$ cat src/rtl/multi_bit_sync_filter_pkg.sv
// Shared definitions for the multi-channel synchronizer/glitch filter.
package multi_bit_sync_filter_pkg;

    localparam int unsigned DEF_NUM_STAGES    = 2;
    localparam int unsigned DEF_FILTER_CYCLES = 4;

    // Counter width needed to count 0..n-1, never narrower than one bit.
    function automatic int unsigned clog2_min1(input int unsigned n);
        int unsigned w;
        w = (n <= 1) ? 1 : $clog2(n);
        return w;
    endfunction

    // Filter counter width for the default filter length.
    localparam int unsigned CNT_W = clog2_min1(DEF_FILTER_CYCLES);

endpackage

$ cat src/rtl/sync_filter_chan.sv
// One channel: synchronizer chain, stability filter, rise/fall event flops.
module sync_filter_chan
    import multi_bit_sync_filter_pkg::*;
#(
    parameter int unsigned NUM_STAGES    = DEF_NUM_STAGES,
    parameter int unsigned FILTER_CYCLES = DEF_FILTER_CYCLES,
    parameter logic        INIT_BIT      = 1'b0
) (
    input  logic CLK,
    input  logic RST,
    input  logic ASYNC,
    input  logic FILT_BYPASS,
    output logic SYNC,
    output logic RISE,
    output logic FALL,
    output logic edge_c
);

    localparam int unsigned            CNT_WIDTH = clog2_min1(FILTER_CYCLES);
    localparam logic [CNT_WIDTH-1:0]   CNT_LAST  = CNT_WIDTH'(FILTER_CYCLES - 1);

    logic [NUM_STAGES-1:0] chain;
    logic [CNT_WIDTH-1:0]  cnt;
    logic [CNT_WIDTH-1:0]  cnt_nxt;
    logic                  raw;
    logic                  sync_nxt;

    assign raw = chain[NUM_STAGES-1];

    // Metastability chain; oldest sample sits in the MSB.
    always_ff @(posedge CLK) begin
        if (!RST) begin
            chain <= {NUM_STAGES{INIT_BIT}};
        end else begin
            chain <= {chain[NUM_STAGES-2:0], ASYNC};
        end
    end

    // Stability filter: accept a new level only after it persists; bypass follows raw.
    always_comb begin
        sync_nxt = SYNC;
        cnt_nxt  = '0;
        if (FILT_BYPASS) begin
            sync_nxt = raw;
        end else if (raw != SYNC) begin
            if (cnt == CNT_LAST) begin
                sync_nxt = raw;
            end else begin
                cnt_nxt = cnt + CNT_WIDTH'(1);
            end
        end
    end

    // Level change about to be committed, for the shared any-edge flop.
    assign edge_c = sync_nxt ^ SYNC;

    // Filtered level, counter and event pulses update on the same edge.
    always_ff @(posedge CLK) begin
        if (!RST) begin
            SYNC <= INIT_BIT;
            cnt  <= '0;
            RISE <= 1'b0;
            FALL <= 1'b0;
        end else begin
            SYNC <= sync_nxt;
            cnt  <= cnt_nxt;
            RISE <= sync_nxt & ~SYNC;
            FALL <= ~sync_nxt & SYNC;
        end
    end

endmodule

$ cat src/rtl/multi_bit_sync_filter.sv
// Multi-channel level synchronizer with glitch filter and edge event pulses.
module multi_bit_sync_filter
    import multi_bit_sync_filter_pkg::*;
#(
    parameter int unsigned          NUM_STAGES    = DEF_NUM_STAGES,
    parameter int unsigned          BUS_WIDTH     = 4,
    parameter int unsigned          FILTER_CYCLES = DEF_FILTER_CYCLES,
    parameter logic [BUS_WIDTH-1:0] INIT_VAL      = {BUS_WIDTH{1'b0}}
) (
    input  logic                 CLK,
    input  logic                 RST,
    input  logic [BUS_WIDTH-1:0] ASYNC,
    input  logic                 FILT_BYPASS,
    output logic [BUS_WIDTH-1:0] SYNC,
    output logic [BUS_WIDTH-1:0] RISE,
    output logic [BUS_WIDTH-1:0] FALL,
    output logic                 ANY_EDGE
);

    logic [BUS_WIDTH-1:0] edge_c;

    // Reject configurations that cannot synchronize or filter.
    if (NUM_STAGES < 2) begin : g_bad_stages
        $error("multi_bit_sync_filter: NUM_STAGES must be >= 2");
    end
    if (BUS_WIDTH < 1) begin : g_bad_width
        $error("multi_bit_sync_filter: BUS_WIDTH must be >= 1");
    end
    if (FILTER_CYCLES < 1) begin : g_bad_filter
        $error("multi_bit_sync_filter: FILTER_CYCLES must be >= 1");
    end

    // Independent per-channel synchronizer/filter.
    for (genvar i = 0; i < int'(BUS_WIDTH); i++) begin : g_chan
        sync_filter_chan #(
            .NUM_STAGES    (NUM_STAGES),
            .FILTER_CYCLES (FILTER_CYCLES),
            .INIT_BIT      (INIT_VAL[i])
        ) u_chan (
            .CLK         (CLK),
            .RST         (RST),
            .ASYNC       (ASYNC[i]),
            .FILT_BYPASS (FILT_BYPASS),
            .SYNC        (SYNC[i]),
            .RISE        (RISE[i]),
            .FALL        (FALL[i]),
            .edge_c      (edge_c[i])
        );
    end

    // Any-channel event flag, coincident with the RISE/FALL pulses.
    always_ff @(posedge CLK) begin
        if (!RST) begin
            ANY_EDGE <= 1'b0;
        end else begin
            ANY_EDGE <= |edge_c;
        end
    end

endmodule

$ cat config.mk
export PLATFORM = asap7
export DESIGN_NAME = multi_bit_sync_filter
export DESIGN_NICKNAME = d
export VERILOG_FILES = /design/src/rtl/multi_bit_sync_filter_pkg.sv /design/src/rtl/sync_filter_chan.sv /design/src/rtl/multi_bit_sync_filter.sv
export SDC_FILE = /design/constraint.sdc
export NUM_CORES = 1
export LEC_CHECK = 0
export BUFFER_PORTS_ARGS = -buffer_cell BUFx2_ASAP7_75t_R
export CAP_MARGIN = 5
export CORE_MARGIN = 2.5
export CORE_UTILIZATION = 49
export CORNER = BC
export DETAILED_ROUTE_END_ITERATION = 8
export PLACE_DENSITY = 0.75
export SYNTH_ARGS = -nofsm -noshare
export SYNTH_HDL_FRONTEND = slang
export SYNTH_SLANG_ARGS = --single-unit
$ cat constraint.sdc
# times in ps, capacitances in fF
create_clock -name CLK -period 120 [get_ports CLK]
set_clock_uncertainty 5 [all_clocks]
set_input_delay 12 -clock CLK [delete_from_list [all_inputs] [get_ports CLK]]
set_output_delay 12 -clock CLK [all_outputs]
set_load 2 [all_outputs]
==> results of run 1 <==
cell usage after synthesis:
cell / number
INVx1: 21
OA21x2: 1
XOR2x1: 4
INVx4: 1
XOR2x2: 4
BUFx2: 14
AO22x1: 2
OAI21x1: 4
DFFHQNx1: 29
AND3x1: 8
AND4x1: 8
AND2x2: 9
NAND2x1: 4
OA211x2: 4
power groups by stage:
stage | sequential, W | combinational, W | clock [W]
after floorplan | 0.000400 | 0.0000538 | 0
after global placement | 0.000398 | 0.0000757 | 0
after detailed placement | 0.000399 | 0.0000770 | 0
after CTS | 0.000384 | 0.0000933 | 0.000207
after global routing | 0.000384 | 0.000102 | 0.000218
final | 0.000384 | 0.0000980 | 0.000203
routing by layer:
layer | vias up | routed length, um | track usage, %
M3 | 46 | 125 | 5.64
M5 | 0 | 11 | 1.08
M2 | 498 | 90 | 5.18
M6 | 0 | 0 | 0
M1 | 420 | - | -
M4 | 14 | 29 | 2.57
M7 | - | 0 | 0
layout by cell type (no fill, tap or decap):
| cell type | instances |
|---|---|
| INVx1 | 17 |
| AND2x2 | 9 |
| OA21x2 | 1 |
| OA211x2 | 4 |
| AO22x1 | 2 |
| AND4x1 | 8 |
| AND3x1 | 8 |
| BUFx2 | 32 |
| BUFx6f | 2 |
| BUFx3 | 22 |
| OAI21x1 | 4 |
| INVx2 | 4 |
| DFFHQNx1 | 29 |
| XOR2x2 | 4 |
| NAND2x1 | 4 |
| INVx4 | 1 |
| XOR2x1 | 4 |
worst max path at each step:
stage,end,depth (start not counted)
finish,SYNC[3],3
global route,SYNC[3],3
CTS,SYNC[3],3
detailed placement,ANY_EDGE,3
global placement,g_chan[0].u_chan.RISE,3
floorplan,ANY_EDGE,3
cell type report:
class,count,area share (%)
flip-flops and latches,29,41.2
well taps,40,5.68
clock buffers,8,2.84
multi-input cells,48,25.8
inverters,22,5.18
repair buffers,48,19.3
logic make-up after synthesis:
group | count (synthesis) | synth area share [%]
xor+xnor | 8 | 8.50
buf+inv | 36 | 12.8
flops | 29 | 53.6
simple gates | 29 | 16.8
compound gates | 11 | 8.23
worst max-delay path: cells and delay by family (launching register included):
kind	cells	cell delay (ps)
buffers and inverters	3	36
DFF	1	41
flip-flops by register name, summed over array words and instances, names as in the netlist:
signal and flops:
g_chan.u_chan.chain 8, g_chan.u_chan.SYNC 4, ANY_EDGE 1, g_chan.u_chan.cnt 8, g_chan.u_chan.FALL 4, g_chan.u_chan.RISE 4
timing repair:
action | CTS | global route
setup buffers | 6 | 3
endpoints found under the setup margin | 4 | 5
gates resized for setup | 8 | 1
hold buffers | 9 | 0
pin swaps | 1 | 3
hold endpoints to repair | 8 | 0
through the flow:
stage          hold slack (ps)  area (um2)  setup WS, ps  utilization (%)  power (W)
6_report                  1.80        20.5         -9.55             67.7   0.000685
5_1_grt                  0.470        20.5         -15.0             67.7   0.000704
4_1_cts                  0.887        20.2         -10.8             66.6   0.000685
3_5_place_dp              21.0        18.3         0.914             60.4   0.000476
3_3_place_gp              20.8        18.3          3.19             60.4   0.000474
2_1_floorplan             9.15        15.8         0.293                -   0.000454
==> out/qor.tcl, run 1 <==
set qor(drt_first_pass_iters) 2
set qor(synth.avg_cell_area_um2) 0.140
set qor(wl_per_cell_um) 1.32
set qor(share_comb_of_total_power_pct) 14.3
set qor(slew_headroom_pct) 90.3
set qor(timing.rr.start) {g_chan[0].u_chan.SYNC}
set qor(setup_ws_post_layout_ps) -9.55
set qor(critical_path_endpoint_category) {output port}
set qor(antenna_violating_nets_post_route) 0
set qor(via_count) 978
set qor(yosysSeqAreaShare_pct) 53.6
set qor(r2r_setup_slack_ps) 0.2
set qor(worst_hold_path.endpoint) {g_chan[3].u_chan.RISE}
set qor(place.detailed.hpwl_um) 190
set qor(grt_pass1_wl_um) 412
set qor(finalNonFillerCells) 195
set qor(gp_congestion) 0.439
set qor(multi_input_comb_area_um2) 5.29
set qor(globalRouteTotalUtil_pct) 2.94
set qor(final.period_utilization_pct) 108
set qor(holdCritStartpoint) {RST}
set qor(worst_r2r_endpoint) {ANY_EDGE}
set qor(start_util_pct) 52.0
set qor(hold_class) {in -> reg}
set qor(worst-endpoint-arrival_ps) 113
set qor(violations_in_the_final_reports) {negative setup slack}
set qor(max_cap_viol_count) 0
set qor(syn_inst) 113
set qor(first_global_vias) 904
set qor(required_ps) 103
set qor(timing.final.crit_period_ps) 130
set qor(power.static_leakage_nw) 12.8
set qor(tightestPinTransition_ps) 31.1
set qor(yosys_warnings) 1
set qor(tns_ps) -36.3
set qor(whs_path_depth) 3
set qor(swShare_pct) 24.0
set qor(cts_root_buffer) {BUFx2}
set qor(clock_tree.htree_level_count) 2
set qor(clock-sinks) 29
set qor(path_clk_slew_ps) 19
set qor(tritoncts) {built}
set qor(netlist_top_cells_area) {DFFHQNx1, BUFx2, INVx1, AND4x1, AND2x2}
set qor(cell_by_cell_listing_of_the_critical_path) {BUFx3, INVx2, BUFx3}
set qor(remaining_drc_errors) 0
set qor(ios) 20
set qor(drt-total-wl_um) 257
set qor(ys_seq_elements) 29
set qor(rsz0062_at_grt) {yes}
set qor(dr.first_iter.drc_count) 16
set qor(antenna_cells) 0
set qor(grt_max_degree) 16
set qor(cellInternalPower_w) 0.000521
set qor(ctsLongestPathBuffers) 2
set qor(final-max-slew-violation-count) 0
set qor(synth.net_count) 120
set qor(final_net_count) 161
set qor(die_area_um2) 114
set qor(critical-path-top-cell-by-count) {BUFx3}
set qor(layout-drive-gt1-share_pct) 51.0
set qor(p_clk_share_pct) 29.6
set qor(ff2ff_path_depth) 4
set qor(power_per_cell_area_nw_per_um2) 33400
set qor(viasPerCell) 5.02
set qor(post-place-cells) 169
set qor(final_setup_violation_count) 4
set qor(worstSkewPairLatency_ps) 35
set qor(floorplan.rows) 20
set qor(die_h_um) 10.7
set qor(synth_top_area_share_pct) 53.6
set qor(seq_power_share_pct) 56.1
set qor(io_buffer_count) 19
set qor(num-fill-cells) 144
set qor(overflow) 0
set qor(post_synth_cell_types) 14
set qor(cp_slowest_stage_delay_ps) 41
set qor(setup.worst_path.class) {reg -> out}
set qor(vdd_drop_max_uv) 17500
set qor(syn_to_final_growth_pct) 30.1
set qor(worst_setup_path_start_kind) {flop}
set qor(final_hold_viol_count) 0
set qor(numCtsBuffers) 5
set qor(regArea_um2) 8.46
set qor(cell_area_synth_um2) 15.8
set qor(yosys.area.top_type) {DFFHQNx1}
set qor(critical-path-slowest-cell) {DFFHQNx1}
set qor(worst-path-max-fanout) 3
set qor(die_w_um) 10.7
set qor(floorplan.core_area_um2) 30.3
set qor(outcome) {finished with violations}
set qor(crit_start) {g_chan[3].u_chan.SYNC}
set qor(switching_power_w) 0.000164
set qor(timing.fmax_mhz) 7720
Note: power is estimated with default switching activity, not from simulation.
==> inputs of run 2 (changes only) <==
--- a/config.mk
+++ b/config.mk
@@ -8,10 +8,9 @@
 export BUFFER_PORTS_ARGS = -buffer_cell BUFx2_ASAP7_75t_R
 export CAP_MARGIN = 5
 export CORE_MARGIN = 2.5
-export CORE_UTILIZATION = 49
+export CORE_UTILIZATION = 29
 export CORNER = BC
 export DETAILED_ROUTE_END_ITERATION = 8
-export PLACE_DENSITY = 0.75
 export SYNTH_ARGS = -nofsm -noshare
 export SYNTH_HDL_FRONTEND = slang
 export SYNTH_SLANG_ARGS = --single-unit
==> run 2 against run 1 <==
Net effect: the run still ends with negative setup slack unresolved; hold slack improved by 1.6 ps; sequential share of layout area fell by 1.3 points; first-iteration DRC count fell by 94%; clock-buffer cell count unchanged; routed wire length rose by 1.6%; critical endpoint is now SYNC[1]; highest routed layer unchanged.
==> out/qor.tcl, run 2 (synthesized netlist as in run 1, its figures left out) <==
set qor(outcome) {finished with violations}
set qor(violations_in_the_final_reports) {negative setup slack}
set qor(via_count) 941 ;# -3.8%
set qor(layout_top_registers) {g_chan.u_chan.chain x8, g_chan.u_chan.cnt x8}
set qor(wl_m3_um) 128 ;# +2.4%
set qor(die_w_um) 12.4 ;# +16%
set qor(syn_to_final_growth_pct) 34.3
set qor(cts_root_buffer) {BUFx2}
set qor(critical_path_endpoint_category) {output port}
set qor(m4_length_um) 20 ;# -31%
set qor(die_area_um2) 153 ;# +34%
set qor(worst_hold_margin_ps) 3.38 ;# +1.58 ps
set qor(dr.first_iter.drc_count) 1 ;# -15
set qor(power_per_cell_area_nw_per_um2) 35900 ;# +7.7%
set qor(viasPerCell) 4.55 ;# -9.4%
set qor(worst-endpoint-arrival_ps) 114 ;# about the same
set qor(antenna_cells) 0 ;# unchanged
set qor(gp_congestion) 0.475 ;# +8.0%
set qor(power.static_leakage_nw) 13.1 ;# +2.2%
set qor(remaining_drc_errors) 0 ;# unchanged
set qor(critical-path-top-cell-by-count) {BUFx3}
set qor(timing.final.crit_period_ps) 131 ;# +1.25 ps
set qor(max_cap_viol_count) 0 ;# unchanged
set qor(first_global_vias) 921 ;# +1.9%
set qor(slew_headroom_pct) 89.8 ;# -0.53 points
set qor(final_hold_viol_count) 0 ;# unchanged
set qor(final_net_count) 161 ;# unchanged
set qor(die_h_um) 12.4 ;# +16%
set qor(worst-path-max-fanout) 2 ;# -1
set qor(final_util_pct) 41.4 ;# -26 points
set qor(setup.worst_path.class) {reg -> out}
set qor(tritoncts) {built}
set qor(drt_first_pass_iters) 2 ;# unchanged
set qor(clock_tree.htree_level_count) 2 ;# unchanged
set qor(antenna_violating_nets_post_route) 0 ;# unchanged
set qor(worst_setup_path_start_kind) {flop}
set qor(wl_per_cell_um) 1.26 ;# -4.3%
set qor(ios) 20 ;# unchanged
set qor(final_common_cell) {BUFx2}
set qor(final_setup_violation_count) 5 ;# +1
set qor(grt_pass1_wl_um) 427 ;# +3.6%
set qor(worstSkewPairLatency_ps) 36 ;# about the same
set qor(critical-path-slowest-cell) {DFFHQNx1}
set qor(tightestPinTransition_ps) 32.8 ;# +1.69 ps
set qor(crit_buf_inv) 3 ;# unchanged
set qor(hold_class) {in -> reg}
set qor(overflow) 0 ;# unchanged
set qor(tns_ps) -35.1 ;# +1.18 ps
set qor(vdd_drop_max_uv) 6510 ;# -63%
set qor(io_buffer_count) 19 ;# unchanged
set qor(grt_max_degree) 14 ;# -2
set qor(ctsLongestPathBuffers) 2 ;# unchanged
set qor(floorplan.core_area_um2) 51.2 ;# +69%
set qor(drt-total-wl_um) 261 ;# +1.6%
set qor(final.period_utilization_pct) 109 ;# +1.0 points
set qor(layout-drive-gt1-share_pct) 51.0 ;# unchanged
set qor(layout_common_cells) {BUFx2, DFFHQNx1, BUFx3, INVx1, AND2x2}
set qor(clock-sinks) 29 ;# unchanged
set qor(cell_by_cell_listing_of_the_critical_path) {BUFx3, INVx2, BUFx3}
set qor(path_clk_slew_ps) 21 ;# +2 ps
set qor(timing.fmax_mhz) 7650 ;# -0.95%
set qor(required_ps) 103 ;# about the same
set qor(place.detailed.hpwl_um) 201 ;# +5.9%
set qor(globalRouteTotalUtil_pct) 2.28 ;# -0.65 points
set qor(floorplan.rows) 26 ;# +30%
set qor(numCtsBuffers) 5 ;# unchanged
set qor(setup_ws_post_layout_ps) -10.8 ;# -1.25 ps
set qor(start_util_pct) 30.8 ;# -21 points
set qor(worst_path_dominant_cell_family) {flip-flops}
set qor(final-max-slew-violation-count) 0 ;# unchanged
set qor(rsz0062_at_grt) {yes}
set qor(cp_slowest_stage_delay_ps) 42 ;# about the same
set qor(routedLengthm2_um) 98 ;# +8.9%
run 2: per-stage QoR:
stage               cells  total power (W)  setup slack (ps)  instance area, um2
global route          207         0.000781             -17.0                21.2
detailed placement    181         0.000477              1.13                18.7
floorplan             113         0.000454             0.293                15.8
CTS                   204         0.000761             -11.7                20.9
global placement      181         0.000475              2.99                18.7
finish                207         0.000761             -10.8                21.2
run 2: what timing repair did:
item | CTS | global route
gates resized for setup | 9 | 2
pin swaps | 0 | 3
hold buffers | 9 | 1
endpoints found under the hold margin | 10 | 1
endpoints found under the setup margin | 4 | 6
setup buffers | 6 | 2
run 2: final cells by class:
class                   count  area, um2
multi-input cells          48       5.29
flip-flops and latches     29       8.46
inverters                  22       1.08
fillers                   254       30.0
repair buffers             48       4.01
clock buffers               8      0.831
well taps                  52       1.52
run 2: routing by layer:
metal	vias up	share of wire [%]	GRT usage [%]
M7	-	0	0
M6	0	0	0
M4	16	7.7	1.65
M3	36	49	4.54
M1	420	-	-
M2	469	38	3.94
M5	0	5.4	1.07
run 2: where the power goes:
| group | switching (W) | leakage [nW] | total [W] | internal (W) |
|---|---|---|---|---|
| clock network | 0.000127 | 0.620 | 0.000279 | 0.000152 |
| registers | 0.00000771 | 4.73 | 0.000384 | 0.000376 |
| logic | 0.0000413 | 7.79 | 0.0000987 | 0.0000574 |
run 2: path summary, 6_finish.rpt:
kind / startpoint / end / slack [ps] / cells after the start
setup reg to reg: g_chan[0].u_chan.SYNC / ANY_EDGE / -2 / 4
hold / removal: RST / g_chan[3].u_chan.FALL / 3 / 3
setup / recovery: g_chan[1].u_chan.SYNC / SYNC[1] / -11 / 3
hold reg to reg: g_chan[0].u_chan.chain[0] / g_chan[0].u_chan.chain[1] / 36 / 2
run 2: tightest hold or removal path, cell delays in order:
cell,delay [ps]
BUFx2,11
BUFx2,19
AND4x1,16
